--- config.mk ---
export PLATFORM = asap7
export DESIGN_NAME = mtc_builder_matched
export DESIGN_NICKNAME = d
export VERILOG_FILES = /design/src/rtl/mtc_builder_matched.sv
export SDC_FILE = /design/constraint.sdc
export NUM_CORES = 2
export LEC_CHECK = 0
export ABC_CLOCK_PERIOD_IN_PS = 1410
export BUFFER_PORTS_ARGS = -buffer_cell BUFx3_ASAP7_75t_R
export CORE_MARGIN = 1
export CORE_UTILIZATION = 50
export CORNER = TC
export DETAILED_ROUTE_END_ITERATION = 8
export PLACE_DENSITY = 0.79
export SLEW_MARGIN = 20
export SYNTH_ARGS = -nofsm -noshare
export SYNTH_HDL_FRONTEND = slang
export SYNTH_SLANG_ARGS = --single-unit
--- constraint.sdc ---
# times in ps, capacitances in fF
create_clock -name clock -period 1410 [get_ports clock]
set_input_delay 211.5 -clock clock [delete_from_list [all_inputs] [get_ports clock]]
set_output_delay 211.5 -clock clock [all_outputs]
set_load 5 [all_outputs]
--- src/rtl/mtc_builder_matched.sv ---
// MTC builder with per-thread candidate buffering: matches returning ptcalc results to
// busy SL candidates by MUID, applies timeouts and spreads finished packets round-robin over the output lanes.
module mtc_builder_matched #(
  parameter  int N_SL           = 3,
  parameter  int N_THREADS      = 3,
  parameter  int N_OUT          = 3,
  parameter  int FIFO_DEPTH     = 8,
  parameter  int TIMEOUT        = 64,
  parameter  int CNT_W          = 16,
  localparam int PL2MTC_LEN     = 46,
  localparam int PTCALC2MTC_LEN = 43,
  localparam int MTC2SL_LEN     = 81
) (
  input  logic                                      clock,
  input  logic                                      rst,
  input  logic [N_SL-1:0][PL2MTC_LEN-1:0]           slcpipeline,
  input  logic [N_THREADS-1:0][PTCALC2MTC_LEN-1:0]  ptcalc,
  output logic [N_OUT-1:0][MTC2SL_LEN-1:0]          mtc,
  output logic [CNT_W-1:0]                          drop_cnt,
  output logic [CNT_W-1:0]                          timeout_cnt,
  output logic [CNT_W-1:0]                          mismatch_cnt
);

  // Candidate: [45] valid, [44] busy, [43:40] process_ch, [39:0] common fields
  //   (common: [39:37] cointype, [36] charge, [35:32] ptthresh, [31:24] pt, [23:16] phi, [15:8] eta, [7:0] muid)
  // Ptcalc: [42] valid, [41:39] nseg, [38:37] quality, [36] charge, [35:32] ptthresh, [31:24] pt,
  //   [23:16] phi, [15:8] eta, [7:0] muid; [41:8] forms the MDT block copied into the packet
  // Packet: [80] valid, [79:78] reserved, [77:74] procflags, [73:40] MDT block, [39:0] common fields
  localparam int COM_W    = 40;
  localparam int MDT_W    = 34;
  localparam int PKT_W    = 4 + MDT_W + COM_W;
  localparam int NS       = N_THREADS + N_SL;
  localparam int SRC_W    = (NS > 1) ? $clog2(NS) : 1;
  localparam int TW       = (N_THREADS > 1) ? $clog2(N_THREADS) : 1;
  localparam int AW       = $clog2(FIFO_DEPTH);
  localparam int AGE_W    = $clog2(TIMEOUT);
  localparam int PL_VALID = 45;
  localparam int PL_BUSY  = 44;
  localparam int PT_VALID = 42;

  function automatic logic [3:0] proc_flags(input logic [2:0] cointype, input logic [3:0] sl_pth,
                                            input logic [7:0] pt, input logic [3:0] mdt_pth,
                                            input logic [2:0] nseg);
    if (pt != 8'd0 && mdt_pth >= sl_pth)   return 4'h1;
    else if (pt != 8'd0)                   return 4'h2;
    else if (cointype == 3'd0 && nseg == 3'd0) return 4'h4;
    else if (cointype == 3'd0 && nseg == 3'd1) return 4'h5;
    else if (nseg > 3'd2)                  return 4'h6;
    else                                   return 4'hF;
  endfunction

  function automatic logic [CNT_W-1:0] sat_add(input logic [CNT_W-1:0] a, input logic [7:0] inc);
    logic [CNT_W:0] sum;
    sum = {1'b0, a} + (CNT_W+1)'(inc);
    return sum[CNT_W] ? {CNT_W{1'b1}} : sum[CNT_W-1:0];
  endfunction

  logic [COM_W-1:0]                  r_fifo [N_THREADS][FIFO_DEPTH];
  logic [N_THREADS-1:0][AW-1:0]      r_rd;
  logic [N_THREADS-1:0][AW-1:0]      r_wr;
  logic [N_THREADS-1:0][AW:0]        r_cnt;
  logic [N_THREADS-1:0][AGE_W-1:0]   r_age;
  logic [NS-1:0]                     r_src_vld_p0;
  logic [NS-1:0][PKT_W-1:0]          r_src_pkt_p0;
  logic [SRC_W-1:0]                  r_rr;
  logic [N_OUT-1:0][MTC2SL_LEN-1:0]  r_mtc_p1;
  logic [CNT_W-1:0]                  r_drop_cnt;
  logic [CNT_W-1:0]                  r_timeout_cnt;
  logic [CNT_W-1:0]                  r_mismatch_cnt;

  logic [NS-1:0]                     w_gnt;
  logic [N_OUT-1:0][MTC2SL_LEN-1:0]  w_mtc_nxt;
  logic [SRC_W-1:0]                  w_rr_nxt;

  logic [N_THREADS-1:0][COM_W-1:0]   w_head;
  logic [N_THREADS-1:0][PKT_W-1:0]   w_tpkt;
  logic [N_THREADS-1:0]              w_empty, w_match, w_mism, w_tmo_evt, w_tfree;
  logic [N_THREADS-1:0]              w_tload, w_tdrop, w_tmo, w_pop;

  logic [N_SL-1:0]                   w_push, w_bload;
  logic [N_SL-1:0][TW-1:0]           w_push_t;
  logic [N_SL-1:0][AW-1:0]           w_push_slot;
  logic [N_SL-1:0][PKT_W-1:0]        w_bpkt;
  logic [N_THREADS-1:0][AW:0]        w_npush;
  logic [7:0]                        w_drop_inc, w_tmo_inc, w_mism_inc;

  // Stage p0 -> p1: round-robin grant of occupied source registers onto the lanes
  always_comb begin
    int k;
    int idx;
    k         = 0;
    idx       = 0;
    w_gnt     = '0;
    w_mtc_nxt = '0;
    w_rr_nxt  = r_rr;
    for (int i = 0; i < NS; i++) begin
      idx = int'(r_rr) + i;
      if (idx >= NS) idx = idx - NS;
      if (r_src_vld_p0[idx] && k < N_OUT) begin
        w_gnt[idx]   = 1'b1;
        w_mtc_nxt[k] = {1'b1, 2'b00, r_src_pkt_p0[idx]};
        k            = k + 1;
        w_rr_nxt     = (idx == NS - 1) ? '0 : SRC_W'(idx + 1);
      end
    end
  end

  // A source register may take a new packet if empty or being drained this cycle
  always_comb begin
    for (int t = 0; t < N_THREADS; t++) begin
      w_head[t]    = r_fifo[t][r_rd[t]];
      w_empty[t]   = (r_cnt[t] == '0);
      w_match[t]   = ptcalc[t][PT_VALID] && !w_empty[t] && (ptcalc[t][7:0] == w_head[t][7:0]);
      w_mism[t]    = ptcalc[t][PT_VALID] && !w_match[t];
      w_tmo_evt[t] = !w_empty[t] && !w_match[t] && (r_age[t] == AGE_W'(TIMEOUT - 1));
      w_tfree[t]   = !r_src_vld_p0[t] || w_gnt[t];
      w_tload[t]   = (w_match[t] || w_tmo_evt[t]) && w_tfree[t];
      w_tdrop[t]   = (w_match[t] || w_tmo_evt[t]) && !w_tfree[t];
      w_tmo[t]     = w_tmo_evt[t] && w_tfree[t];
      w_pop[t]     = w_tload[t];
      if (w_match[t])
        w_tpkt[t] = {proc_flags(w_head[t][39:37], w_head[t][35:32], ptcalc[t][31:24],
                                ptcalc[t][35:32], ptcalc[t][41:39]),
                     ptcalc[t][41:8], w_head[t]};
      else
        w_tpkt[t] = {4'hD, {MDT_W{1'b0}}, w_head[t]};
    end
    w_tmo_inc  = 8'($countones(w_tmo));
    w_mism_inc = 8'($countones(w_mism));
  end

  // Candidate routing; pushes into one FIFO are taken in ascending SL order
  always_comb begin
    int ndrop;
    int ch;
    ndrop       = 0;
    ch          = 0;
    w_push      = '0;
    w_bload     = '0;
    w_push_t    = '0;
    w_push_slot = '0;
    w_bpkt      = '0;
    w_npush     = '0;
    for (int t = 0; t < N_THREADS; t++)
      if (w_tdrop[t]) ndrop = ndrop + 1;
    for (int s = 0; s < N_SL; s++) begin
      ch = int'(slcpipeline[s][43:40]);
      if (slcpipeline[s][PL_VALID] && slcpipeline[s][PL_BUSY] && ch < N_THREADS) begin
        w_push_t[s] = TW'(ch);
        if (int'(w_npush[ch]) < FIFO_DEPTH - int'(r_cnt[ch]) + int'(w_pop[ch])) begin
          w_push[s]      = 1'b1;
          w_push_slot[s] = r_wr[ch] + w_npush[ch][AW-1:0];
          w_npush[ch]    = w_npush[ch] + (AW+1)'(1);
        end else begin
          ndrop = ndrop + 1;
        end
      end else if (slcpipeline[s][PL_VALID]) begin
        w_bpkt[s] = {(slcpipeline[s][PL_BUSY] ? 4'hE : 4'h0), {MDT_W{1'b0}},
                     slcpipeline[s][COM_W-1:0]};
        if (!r_src_vld_p0[N_THREADS+s] || w_gnt[N_THREADS+s]) w_bload[s] = 1'b1;
        else ndrop = ndrop + 1;
      end
    end
    w_drop_inc = 8'(ndrop);
  end

  always_ff @(posedge clock) begin
    if (rst) begin
      r_mtc_p1       <= '0;
      r_rr           <= '0;
      r_src_vld_p0   <= '0;
      r_src_pkt_p0   <= '0;
      r_rd           <= '0;
      r_wr           <= '0;
      r_cnt          <= '0;
      r_age          <= '0;
      r_drop_cnt     <= '0;
      r_timeout_cnt  <= '0;
      r_mismatch_cnt <= '0;
    end else begin
      r_mtc_p1 <= w_mtc_nxt;
      r_rr     <= w_rr_nxt;
      for (int i = 0; i < NS; i++)
        if (w_gnt[i]) r_src_vld_p0[i] <= 1'b0;
      for (int t = 0; t < N_THREADS; t++)
        if (w_tload[t]) begin
          r_src_vld_p0[t] <= 1'b1;
          r_src_pkt_p0[t] <= w_tpkt[t];
        end
      for (int s = 0; s < N_SL; s++)
        if (w_bload[s]) begin
          r_src_vld_p0[N_THREADS+s] <= 1'b1;
          r_src_pkt_p0[N_THREADS+s] <= w_bpkt[s];
        end
      for (int t = 0; t < N_THREADS; t++) begin
        r_rd[t]  <= r_rd[t] + AW'(w_pop[t]);
        r_wr[t]  <= r_wr[t] + w_npush[t][AW-1:0];
        r_cnt[t] <= r_cnt[t] + w_npush[t] - (AW+1)'(w_pop[t]);
        // Age restarts whenever a new candidate becomes head; a blocked head holds at the limit
        if (w_pop[t] || (w_empty[t] && w_npush[t] != '0))
          r_age[t] <= '0;
        else if (!w_empty[t] && r_age[t] != AGE_W'(TIMEOUT - 1))
          r_age[t] <= r_age[t] + AGE_W'(1);
        else if (w_empty[t])
          r_age[t] <= '0;
      end
      r_drop_cnt     <= sat_add(r_drop_cnt, w_drop_inc);
      r_timeout_cnt  <= sat_add(r_timeout_cnt, w_tmo_inc);
      r_mismatch_cnt <= sat_add(r_mismatch_cnt, w_mism_inc);
    end
  end

  always_ff @(posedge clock) begin
    for (int s = 0; s < N_SL; s++)
      if (w_push[s]) r_fifo[w_push_t[s]][w_push_slot[s]] <= slcpipeline[s][COM_W-1:0];
  end

  assign mtc          = r_mtc_p1;
  assign drop_cnt     = r_drop_cnt;
  assign timeout_cnt  = r_timeout_cnt;
  assign mismatch_cnt = r_mismatch_cnt;

endmodule
--- asap7_excerpts/config.mk ---
# From asap7/config.mk (excerpt)
# A value set with ?= is a default, which the design's own settings replace.
export DONT_USE_CELLS          = *x1p*_ASAP7* *xp*_ASAP7*
export DONT_USE_CELLS          += SDF* ICG*
export PLACE_DENSITY ?= 0.60
export MIN_ROUTING_LAYER       ?= M2
export MIN_CLK_ROUTING_LAYER   ?= M4
export MAX_ROUTING_LAYER       ?= M7
--- asap7_excerpts/tech.lef ---
# From asap7/lef/asap7_tech_1x_201209.lef (excerpt)
LAYER M1
  TYPE ROUTING ;
  DIRECTION VERTICAL ;
  PITCH 0.036 ;
  WIDTH 0.018 ;
END M1
LAYER M2
  TYPE ROUTING ;
  DIRECTION HORIZONTAL ;
  WIDTH 0.018 ;
  PITCH 0.045 0.036 ;
END M2
LAYER M3
  TYPE ROUTING ;
  DIRECTION VERTICAL ;
  PITCH 0.036 ;
  WIDTH 0.018 ;
END M3
LAYER M4
  TYPE ROUTING ;
  DIRECTION HORIZONTAL ;
  PITCH 0.048 ;
  WIDTH 0.024 ;
END M4
LAYER M5
  TYPE ROUTING ;
  DIRECTION VERTICAL ;
  PITCH 0.048 ;
  WIDTH 0.024 ;
END M5
LAYER M6
  TYPE ROUTING ;
  DIRECTION HORIZONTAL ;
  PITCH 0.064 ;
  WIDTH 0.032 ;
END M6
LAYER M7
  TYPE ROUTING ;
  DIRECTION VERTICAL ;
  PITCH 0.064 ;
  WIDTH 0.032 ;
  TYPE ROUTING ;
  DIRECTION VERTICAL ;
END M7
# From asap7/lef/asap7sc7p5t_28_R_1x_220121a.lef (excerpt)
SITE asap7sc7p5t
  CLASS CORE ;
  SIZE 0.054 BY 0.270 ;
END asap7sc7p5t
--- asap7_excerpts/setRC.tcl ---
# From asap7/setRC.tcl (excerpt)
# Resistance in kohm and capacitance in fF, per um of wire. Final timing uses extracted values instead.
set_layer_rc -layer M2 -resistance 4.62311E-02 -capacitance 1.84542E-01
set_layer_rc -layer M3 -resistance 3.63251E-02 -capacitance 1.53955E-01
set_layer_rc -layer M4 -resistance 2.03083E-02 -capacitance 1.89434E-01
set_layer_rc -layer M5 -resistance 1.93005E-02 -capacitance 1.71593E-01
set_layer_rc -layer M6 -resistance 1.18619E-02 -capacitance 1.76146E-01
set_layer_rc -layer M7 -resistance 1.25311E-02 -capacitance 1.47030E-01
set_wire_rc -signal -resistance 3.23151E-02 -capacitance 1.73323E-01
set_wire_rc -clock -resistance 5.13971E-02 -capacitance 1.44549E-01
--- asap7_excerpts/cells.lib ---
/* Parts of the Liberty data used for synthesis and timing (excerpt, values as in the source). It
   holds, for a selection of cell families, the type with the most total area after synthesis. Some
   cells of the worst setup path after synthesis are included. Delay tables are given for some arcs
   of that path, cut to the rows and columns near its slews and loads. Where several tables fit an
   arc's edges, the slowest sets its delay; tables that set no delay on this path are left out.
   Units and nominal conditions, the same in each file, are given once. Other cells, attributes and
   tables are omitted. */
/* asap7/lib/NLDM/asap7sc7p5t_AO_RVT_TT_nldm_211120.lib.gz */
library (asap7sc7p5t_AO_RVT_TT_nldm_211120) {
  delay_model : table_lookup;
  capacitive_load_unit (1,ff);
  leakage_power_unit : "1pW";
  time_unit : "1ps";
  voltage_unit : "1V";
  nom_temperature : 25;
  nom_voltage : 0.7;
  operating_conditions (PVT_0P7V_25C) {
    process : 1;
    temperature : 25;
    voltage : 0.7;
  }
  cell (AO21x1_ASAP7_75t_R) {
    area : 0.08748;
    leakage_power () {
      value : 121.333;
    }
    pin (Y) {
      direction : output;
      function : "(A1 * A2) + (B)";
    }
    pin (A1) {
      direction : input;
      capacitance : 0.556025;
      rise_capacitance : 0.556025;
      fall_capacitance : 0.547479;
    }
    pin (A2) {
      direction : input;
      capacitance : 0.57002;
      rise_capacitance : 0.57002;
      fall_capacitance : 0.56961;
    }
    pin (B) {
      direction : input;
      capacitance : 0.570737;
      rise_capacitance : 0.56451;
      fall_capacitance : 0.570737;
    }
  }
}
/* asap7/lib/NLDM/asap7sc7p5t_INVBUF_RVT_TT_nldm_220122.lib.gz */
library (asap7sc7p5t_INVBUF_RVT_TT_nldm_211120) {
  lu_table_template (delay_template_7x7_x1) {
    variable_1 : input_net_transition;
    variable_2 : total_output_net_capacitance;
  }
  cell (BUFx6f_ASAP7_75t_R) {
    area : 0.1458;
    pin (Y) {
      direction : output;
      function : "A";
      timing () {
        related_pin : "A";
        timing_sense : positive_unate;
        timing_type : combinational;
        cell_fall (delay_template_7x7_x1) {
          index_1 ("20, 40, 80");
          index_2 ("5.76, 11.52, 23.04");
          values ( \
            "23.4789, 27.2467, 33.9522", \
            "29.6023, 33.501, 40.2615", \
            "38.1133, 42.1747, 49.1103" \
          );
        }
      }
    }
    pin (A) {
      direction : input;
      capacitance : 1.20287;
      rise_capacitance : 1.20169;
      fall_capacitance : 1.20287;
    }
  }
  cell (INVx2_ASAP7_75t_R) {
    area : 0.05832;
    pin (Y) {
      direction : output;
      function : "!A";
      timing () {
        related_pin : "A";
        timing_sense : negative_unate;
        timing_type : combinational;
        cell_fall (delay_template_7x7_x1) {
          index_1 ("40, 80, 160, 320");
          index_2 ("1.44, 2.88");
          values ( \
            "12.5998, 17.2747", \
            "16.4394, 22.9061", \
            "21.1929, 30.1373", \
            "26.7563, 38.9331" \
          );
        }
      }
    }
    pin (A) {
      direction : input;
      capacitance : 1.19281;
      rise_capacitance : 1.19281;
      fall_capacitance : 1.19161;
    }
  }
}
/* asap7/lib/NLDM/asap7sc7p5t_OA_RVT_TT_nldm_211120.lib.gz */
library (asap7sc7p5t_OA_RVT_TT_nldm_211120) {
  cell (OA211x2_ASAP7_75t_R) {
    area : 0.11664;
    leakage_power () {
      value : 158.446;
    }
    pin (Y) {
      direction : output;
      function : "(A1 * B * C) + (A2 * B * C)";
    }
    pin (A1) {
      direction : input;
      capacitance : 0.488092;
      rise_capacitance : 0.483123;
      fall_capacitance : 0.488092;
    }
    pin (A2) {
      direction : input;
      capacitance : 0.516908;
      rise_capacitance : 0.516651;
      fall_capacitance : 0.516908;
    }
    pin (B) {
      direction : input;
      capacitance : 0.393812;
      rise_capacitance : 0.393812;
      fall_capacitance : 0.387549;
    }
    pin (C) {
      direction : input;
      capacitance : 0.404454;
      rise_capacitance : 0.404454;
      fall_capacitance : 0.395856;
    }
  }
}
/* asap7/lib/NLDM/asap7sc7p5t_SEQ_RVT_TT_nldm_220123.lib */
library (asap7sc7p5t_SEQ_RVT_TT_nldm_220123) {
  cell (DFFHQNx1_ASAP7_75t_R) {
    area : 0.2916;
    leakage_power () {
      value : 229.737;
    }
    pin (QN) {
      direction : output;
      function : "IQN";
    }
    pin (CLK) {
      direction : input;
      capacitance : 0.474736;
      rise_capacitance : 0.474467;
      fall_capacitance : 0.474736;
    }
    pin (D) {
      direction : input;
      capacitance : 0.558822;
      rise_capacitance : 0.558822;
      fall_capacitance : 0.555706;
    }
    ff (IQN,IQNN) {
      clocked_on : "CLK";
      next_state : "!D";
    }
  }
}
/* asap7/lib/NLDM/asap7sc7p5t_SIMPLE_RVT_TT_nldm_211120.lib.gz */
library (asap7sc7p5t_SIMPLE_RVT_TT_nldm_211120) {
  lu_table_template (delay_template_7x7_x1) {
    variable_1 : input_net_transition;
    variable_2 : total_output_net_capacitance;
  }
  cell (AND2x2_ASAP7_75t_R) {
    area : 0.08748;
    pin (Y) {
      direction : output;
      function : "(A * B)";
      timing () {
        related_pin : "A";
        timing_sense : positive_unate;
        timing_type : combinational;
        cell_fall (delay_template_7x7_x1) {
          index_1 ("20, 40");
          index_2 ("1.44, 2.88, 5.76");
          values ( \
            "25.4196, 28.5315, 33.8085", \
            "32.0602, 35.2617, 40.5906" \
          );
        }
      }
    }
    pin (A) {
      direction : input;
      capacitance : 0.483326;
      rise_capacitance : 0.483326;
      fall_capacitance : 0.470103;
    }
    pin (B) {
      direction : input;
      capacitance : 0.526322;
      rise_capacitance : 0.526025;
      fall_capacitance : 0.526322;
    }
  }
  cell (NAND2x1_ASAP7_75t_R) {
    area : 0.08748;
    leakage_power () {
      value : 91.2355;
    }
    pin (Y) {
      direction : output;
      function : "(!A) + (!B)";
      timing () {
        related_pin : "B";
        timing_sense : negative_unate;
        timing_type : combinational;
        cell_rise (delay_template_7x7_x1) {
          index_1 ("20, 40");
          index_2 ("0.72, 1.44");
          values ( \
            "13.3084, 16.7799", \
            "17.7759, 22.5123" \
          );
        }
      }
    }
    pin (A) {
      direction : input;
      capacitance : 0.990183;
      rise_capacitance : 0.990183;
      fall_capacitance : 0.953971;
    }
    pin (B) {
      direction : input;
      capacitance : 0.990331;
      rise_capacitance : 0.988843;
      fall_capacitance : 0.990331;
    }
  }
  cell (OR4x1_ASAP7_75t_R) {
    area : 0.10206;
    pin (Y) {
      direction : output;
      function : "(A) + (B) + (C) + (D)";
      timing () {
        related_pin : "A";
        timing_sense : positive_unate;
        timing_type : combinational;
        cell_fall (delay_template_7x7_x1) {
          index_1 ("20, 40");
          index_2 ("0.72, 1.44");
          values ( \
            "34.8746, 38.9533", \
            "40.6072, 44.657" \
          );
        }
      }
    }
    pin (A) {
      direction : input;
      capacitance : 0.596175;
      rise_capacitance : 0.596175;
      fall_capacitance : 0.592498;
    }
    pin (B) {
      direction : input;
      capacitance : 0.551855;
      rise_capacitance : 0.541074;
      fall_capacitance : 0.551855;
    }
    pin (C) {
      direction : input;
      capacitance : 0.547777;
      rise_capacitance : 0.537029;
      fall_capacitance : 0.547777;
    }
    pin (D) {
      direction : input;
      capacitance : 0.567232;
      rise_capacitance : 0.554792;
      fall_capacitance : 0.567232;
    }
  }
  cell (XNOR2x1_ASAP7_75t_R) {
    area : 0.17496;
    pin (Y) {
      direction : output;
      function : "(A * B) + (!A * !B)";
      timing () {
        related_pin : "B";
        timing_sense : positive_unate;
        timing_type : combinational;
        when : "A";
        cell_fall (delay_template_7x7_x1) {
          index_1 ("10, 20");
          index_2 ("2.88, 5.76");
          values ( \
            "26.0556, 34.4887", \
            "29.5674, 38.0097" \
          );
        }
      }
    }
    pin (A) {
      direction : input;
      capacitance : 1.51956;
      rise_capacitance : 1.48636;
      fall_capacitance : 1.51956;
    }
    pin (B) {
      direction : input;
      capacitance : 1.51635;
      rise_capacitance : 1.50544;
      fall_capacitance : 1.51635;
    }
  }
}
## Word level (Yosys, flattened, before mapping)

Memory sizes are Yosys's and may differ from the RTL's.
Index checks and enable logic that the tools add are counted.
Widths: inputs -> output; s select.

| storage, ports and cells | value |
|---|---|
| register bits after elaboration | 816 |
| bits in writable memories | 960 |
| output and inout bits | 291 |
| logic and storage cells | 554 |
| memories | 1 |

Memories:

| name | words | width | rd ports | clocked after Yosys merged registers in | wr ports | RTL line | text |
|---|---|---|---|---|---|---|---|
| r_fifo | 3 | 320 | 3 | 0 | 3 | 58 | `logic [COM_W-1:0] r_fifo [N_THREADS][FIFO_DEPTH];` |

| cells by class | value |
|---|---|
| add/sub/neg operators | 60 |
| magnitude comparators | 60 |
| equality and inequality tests | 18 |
| multiplexer cells | 250 |
| bitwise logic cells | 12 |
| reduce and logical (&&, ||, !) cells | 122 |

Operators by type and width:

| cell | count |
|---|---|
| $mux 78 | 21 |
| $bmux 78 s3 | 6 |
| $bwmux 243 | 5 |
| $mux 243 | 5 |
| $mux 320 | 3 |
| $demux 81 s2 | 5 |
| $mux 81 | 6 |
| $bmux 40 s3 | 3 |
| $demux 40 s3 | 3 |
| $mux 40 | 9 |
| $ge 32x1->1 const B | 11 |
| $mux 32 | 10 |
| $eq 32x4->1 const B | 6 |
| $lt 32x5->1 const B | 6 |
| $lt 32x3->1 const B | 5 |
| $lt 32x4->1 const B | 5 |
| $add 32x2->32 const B | 4 |
| $mux 4 | 30 |
| $mux 8 | 14 |
| $bmux 4 s2 | 9 |
| $mux 12 | 6 |
| $mux 6 | 12 |
| $logic_and 1x1->1 | 67 |
| $mux 3 | 21 |
| other kinds (55) | 250 |

## Logic depth before layout (Yosys ltp)

| logic depth | value |
|---|---|
| word-level depth | 46 |
| gate-level depth with buffers | 37 |
| mapped depth without buffers | 28 |

## Least setup slack after synthesis

OpenSTA, ideal clock, no wires.

| path | value |
|---|---|
| kind | flip-flop to flip-flop |
| start | reg r_rr[1] |
| end | mem r_fifo[2][244] in the netlist's numbering |
| setup time | 18.1 ps |
| arrival time | 1185.5 ps |
| data required time | 1391.9 ps |
| path slack | 206.4 ps |
| stages on the path, launching flop included | 35 |
| buffers on the path | 10 |
| cells stage by stage | DFFHQNx1 BUFx6f XNOR2x1 OA211x2 AOI221x1 INVx2 BUFx2 BUFx2 BUFx2 BUFx2 FAx1 INVx1 AOI221x1 AOI221x1 AND4x1 BUFx6f OA33x2 AO21x1 OR2x2 BUFx3 AND3x2 AO32x1 OR3x1 AND2x2 FAx1 INVx1 AO21x1 OR4x1 BUFx3 OA211x2 BUFx2 BUFx3 NAND2x1 OA21x2 OA21x2 |

RTL lines:

| what | RTL line | text |
|---|---|---|
| from (decl) | 65 | `logic [SRC_W-1:0] r_rr;` |
| from (signal assigned) | 182 | `r_rr <= w_rr_nxt;` |
| to (decl) | 58 |  |

## Cells and area after synthesis, for the excerpt's cell types

Cells by type:

| cell | count | area (um^2) |
|---|---|---|
| DFFHQNx1 | 1659 | 483.764 |
| OA211x2 | 1704 | 198.755 |
| AO21x1 | 2044 | 178.809 |
| NAND2x1 | 1657 | 144.954 |
| AND2x2 | 1212 | 106.026 |
| OR4x1 | 42 | 4.287 |
| BUFx6f | 6 | 0.875 |
| XNOR2x1 | 1 | 0.175 |
| INVx2 | 1 | 0.058 |
| types not in the excerpt (39) | 6963 | 623.499 |
| total | 15289 | 1741.202 |

## Worst setup path after synthesis, arc by arc

OpenSTA, ideal clock, no wires.

| launch | value |
|---|---|
| kind | flip-flop to flip-flop |
| launch clock arrival | 0.0 ps |

Arcs:

| cell | arc | transitions | input transition (ps) | fanout | output load (fF) | cell delay (ps) | arrival at the output (ps) |
|---|---|---|---|---|---|---|---|
| DFFHQNx1 | CLK->QN | rise->fall | 0.0 | 1 | 1.20 | 47.2 | 47.2 |
| BUFx6f | A->Y | fall->fall | 22.9 | 10 | 8.01 | 25.8 | 73.0 |
| XNOR2x1 | B->Y | fall->fall | 14.0 | 10 | 5.66 | 35.6 | 108.6 |
| OA211x2 | C->Y | fall->fall | 40.8 | 5 | 3.02 | 54.5 | 163.1 |
| AOI221x1 | C->Y | fall->rise | 21.1 | 10 | 6.41 | 50.4 | 213.4 |
| INVx2 | A->Y | rise->fall | 90.1 | 3 | 1.96 | 19.5 | 232.9 |
| BUFx2 | A->Y | fall->fall | 23.3 | 10 | 5.72 | 33.0 | 266.0 |
| BUFx2 | A->Y | fall->fall | 23.7 | 10 | 5.29 | 32.4 | 298.4 |
| BUFx2 | A->Y | fall->fall | 22.3 | 10 | 7.08 | 35.0 | 333.4 |
| BUFx2 | A->Y | fall->fall | 28.1 | 10 | 6.01 | 35.1 | 368.5 |
| FAx1 | B->CON | fall->rise | 24.7 | 6 | 4.21 | 54.4 | 423.0 |
| INVx1 | A->Y | rise->fall | 91.4 | 6 | 4.29 | 42.0 | 464.9 |
| [11 not listed] | -- | -- | -- | -- | -- | -- | -- |
| AND2x2 | A->Y | fall->fall | 24.2 | 1 | 2.00 | 28.0 | 841.2 |
| FAx1 | B->SN | fall->rise | 12.0 | 4 | 2.40 | 65.3 | 906.5 |
| INVx1 | A->Y | rise->fall | 77.5 | 4 | 2.92 | 32.9 | 939.4 |
| AO21x1 | B->Y | fall->fall | 37.0 | 6 | 3.51 | 38.9 | 978.2 |
| OR4x1 | A->Y | fall->fall | 28.1 | 1 | 0.63 | 36.7 | 1014.9 |
| BUFx3 | A->Y | fall->fall | 13.5 | 6 | 3.78 | 23.0 | 1038.0 |
| OA211x2 | C->Y | fall->fall | 13.3 | 1 | 0.53 | 37.2 | 1075.2 |
| BUFx2 | A->Y | fall->fall | 12.5 | 4 | 2.52 | 23.3 | 1098.5 |
| BUFx3 | A->Y | fall->fall | 13.2 | 10 | 9.90 | 30.2 | 1128.8 |
| NAND2x1 | B->Y | fall->rise | 26.5 | 1 | 0.57 | 14.0 | 1142.7 |
| OA21x2 | B->Y | rise->rise | 16.8 | 1 | 0.57 | 22.3 | 1165.0 |
| OA21x2 | B->Y | rise->rise | 8.9 | 1 | 0.56 | 20.4 | 1185.5 |

| end of the path | value |
|---|---|
| arrival time | 1185.5 ps |
| data required time | 1391.9 ps |
| path slack | 206.4 ps |

==> results.md <==
* Synthesized cell area at 0.001741 mm^2
* Design area at 0.001774 mm^2
* Core ar. at 0.003471 mm^2
* P_leak at 1794 nW
* Crit path required time at 1522 ps
* Site Rows at 218
* Chip width at 61.01 um
* Period Utilization, post-route at 97.95%
* CP endpoint kind: register
* Crit path time final at 1381 ps
* Power Total at 5.842 mW
* Flops & latches, synth at 1659
* M4 WL at 10850 um
* DRT M2 WL at 17110 um
* First-pass GRT wire length at 75640 um
* Post-synthesis adder-cell area fraction at 0.2931%
* Setup tns final at 0 ps
* Grt total ovfl at 0
* Placed Area at 0.001712 mm^2
* Synth Flop Type: DFFHQNx1
* Worst Clk Skew at 17.91 ps
* Number of global-route vias before repair at 119200
* Die area at 0.003722 mm^2
* Hold_buf cts at 0
* Max VDD drop at 3299 uV
* Final Hold Viols at 0
* # IOs at 560
* Initial Util at 50.17%
* Simple-gate share of the synthesized area at 25.11%
* Async SR Flop Fraction at 0%
* Ant diodes at 0
* Mapped Cells at 15290
* Skew-Pair Late Insertion Delay at 132 ps
* Hold WC Path Type: register to register
* Sink Count at 1659
* Commonest non-fill, non-tap cell in the layout: AO21x1
* Post-DP HPWL at 37280 um
* Clock root buffer master: BUFx16f
* Via count at 145700
* # DRC at 0
* Share of cells above drive strength 1 at 36.52%
* Nets at 14800
* Worst path arrival time at 1493 ps
* DRT Pass-1 Iters at 6
* Max cap viols at 0
* Drt via density at 9.554
* Commonest cells after routing, fill and taps aside: AO21x1 (2043), OA211x2 (1704), NAND2x1 (1657)
* Final WL at 53410 um
* Register area share after synthesis at 27.78%
* Reg clk slew, reported paths at 17 ps
* Area delta synth->final at 1.855%
* I/O Buffers at 553
* Clock buffer depth at 4
* Post-synth cell types at 48
* Place WS at 68.22 ps
* Slew Viols, Final at 22
* Gpl congestion at 0.6433
* R2R Setup Slk at 29 ps
* Routed wire per std cell at 3.502 um
* # resized after CTS at 0
* Failing checks: slew limit
* Util after Layout at 51.10%
* Worst setup margin at 28.90 ps
* H-tree depth at 3
* Setup bufs post-CTS at 0
* Layout Cells excl Fill at 15250
* Status: finished, violations left
* Ys Warns at 1
* Post-synthesis compound-gate area fraction at 35.82%
* Initial drt markers at 4810
* RSZ-0062 raised after global routing: no
* Worst Path Class, Setup: register to register
* Final ANT Viol Nets at 0
* Post-synthesis xor/xnor area fraction at 0.6917%
* Largest net degree at the start of global routing at 147
* Max-slew headroom at the worst pin at -10.05%
* Placed Instances at 15060
* Largest family of logic cells by synthesized area: compound AO/OA/AOI/OAI gates
* Fmax at 0.7241 GHz
* Die height at 61.01 um
* Max FO, Critical Path at 41
* Hold_ws at 51.88 ps
* Slew @ Worst Pin at 352.2 ps
* Mapped Avg Cell Area at 0.1139 um^2
* Total CTS buffers at 98
* Gr usage total at 16.16%
* Power Dens Cells at 3294 mW/mm^2
* WL M3 at 23340 um
* CTS tree: done
* Final setup violating endpoints at 0
* Crit start category: register
[layer usage]
metal / part of all wire, % / track usage (%)
M6: 0.13 / 0.06537
M7: 0.0037 / 0
M5: 3.8 / 3.634
M2: 32 / 38.11
M3: 44 / 29.84
M4: 20 / 7.906
[final timing paths]
check | to | from | depth (start not counted)
worst max-delay path | r_fifo[1][16] | r_rr[1] | 27
worst min-delay path | r_fifo[2][37] | r_fifo[2][37] | 1
worst max register to register | r_fifo[1][16] | r_rr[1] | 27
worst min register to register | r_fifo[2][37] | r_fifo[2][37] | 1
[report_power, final]
part	switching (mW)	internal [mW]
registers	0.0878	1.62
clock network	0.557	0.803
logic	1.50	1.27
total	2.14	3.70
[Yosys cell counts (151+ instances only)]
| master | n | area [um^2] |
|---|---|---|
| OR2x2 | 521 | 45.58 |
| AO221x1 | 175 | 25.52 |
| BUFx2 | 1666 | 121.5 |
| NOR2x1 | 529 | 46.28 |
| AO21x1 | 2044 | 178.8 |
| OA211x2 | 1704 | 198.8 |
| AOI21x1 | 187 | 21.81 |
| OR3x1 | 427 | 37.35 |
| AND2x2 | 1212 | 106.0 |
| AO32x1 | 193 | 22.51 |
| INVx1 | 1262 | 55.20 |
| OAI22x1 | 151 | 22.02 |
| NAND2x1 | 1657 | 145.0 |
| OA21x2 | 602 | 61.44 |
| DFFHQNx1 | 1659 | 483.8 |
| AND3x1 | 432 | 37.79 |
[flip-flops by register name (all words and copies together), names as in the netlist]
register and count:
r_rd 9, r_age 18, mismatch_cnt 16, r_fifo 960, r_src_pkt_p0 357, r_cnt 12, r_wr 9, r_src_vld_p0 6
drop_cnt 16, timeout_cnt 16, mtc 237, r_rr 3
[area by class of cell]
class,count,area (um^2)
clock buffers,137,49.46
flip-flops and latches,1659,484.0
clock inverters,40,6.488
tie cells,6,0.2624
well taps,656,19.13
multi-input cells,10670,1078
inverters,1263,55.54
fillers,17380,1697
repair buffers,814,80.60
[logic make-up after synthesis]
logic type | after synthesis
buffers and inverters | 2955
adders and majority gates | 30
DFF | 1659
xor gates and xnor gates | 75
and+or+nand+nor | 4928
other | 1
AOI/OAI and AO/OA | 5641
[worst max-delay path, cell delays in order (launching register included)]
cell      delay [ps]
DFFHQNx3          98
BUFx3             57
AND2x2            43
AND2x2            36
OR4x1             41
OA21x2            30
INVx3             13
FAx1              43
INVx1             51
AOI221x1          66
BUFx3             50
AO221x1           33
OR4x1             53
AO32x1            47
AOI211x1          50
OR3x1             40
AO221x1           37
AND4x1            36
OR3x1             28
AND2x2            27
FAx1              83
OR3x1             83
OR3x1             43
BUFx3             37
AND3x1            97
BUFx3             66
AOI211x1          20
AO21x1            21
Power figures use the tool's default switching activity.
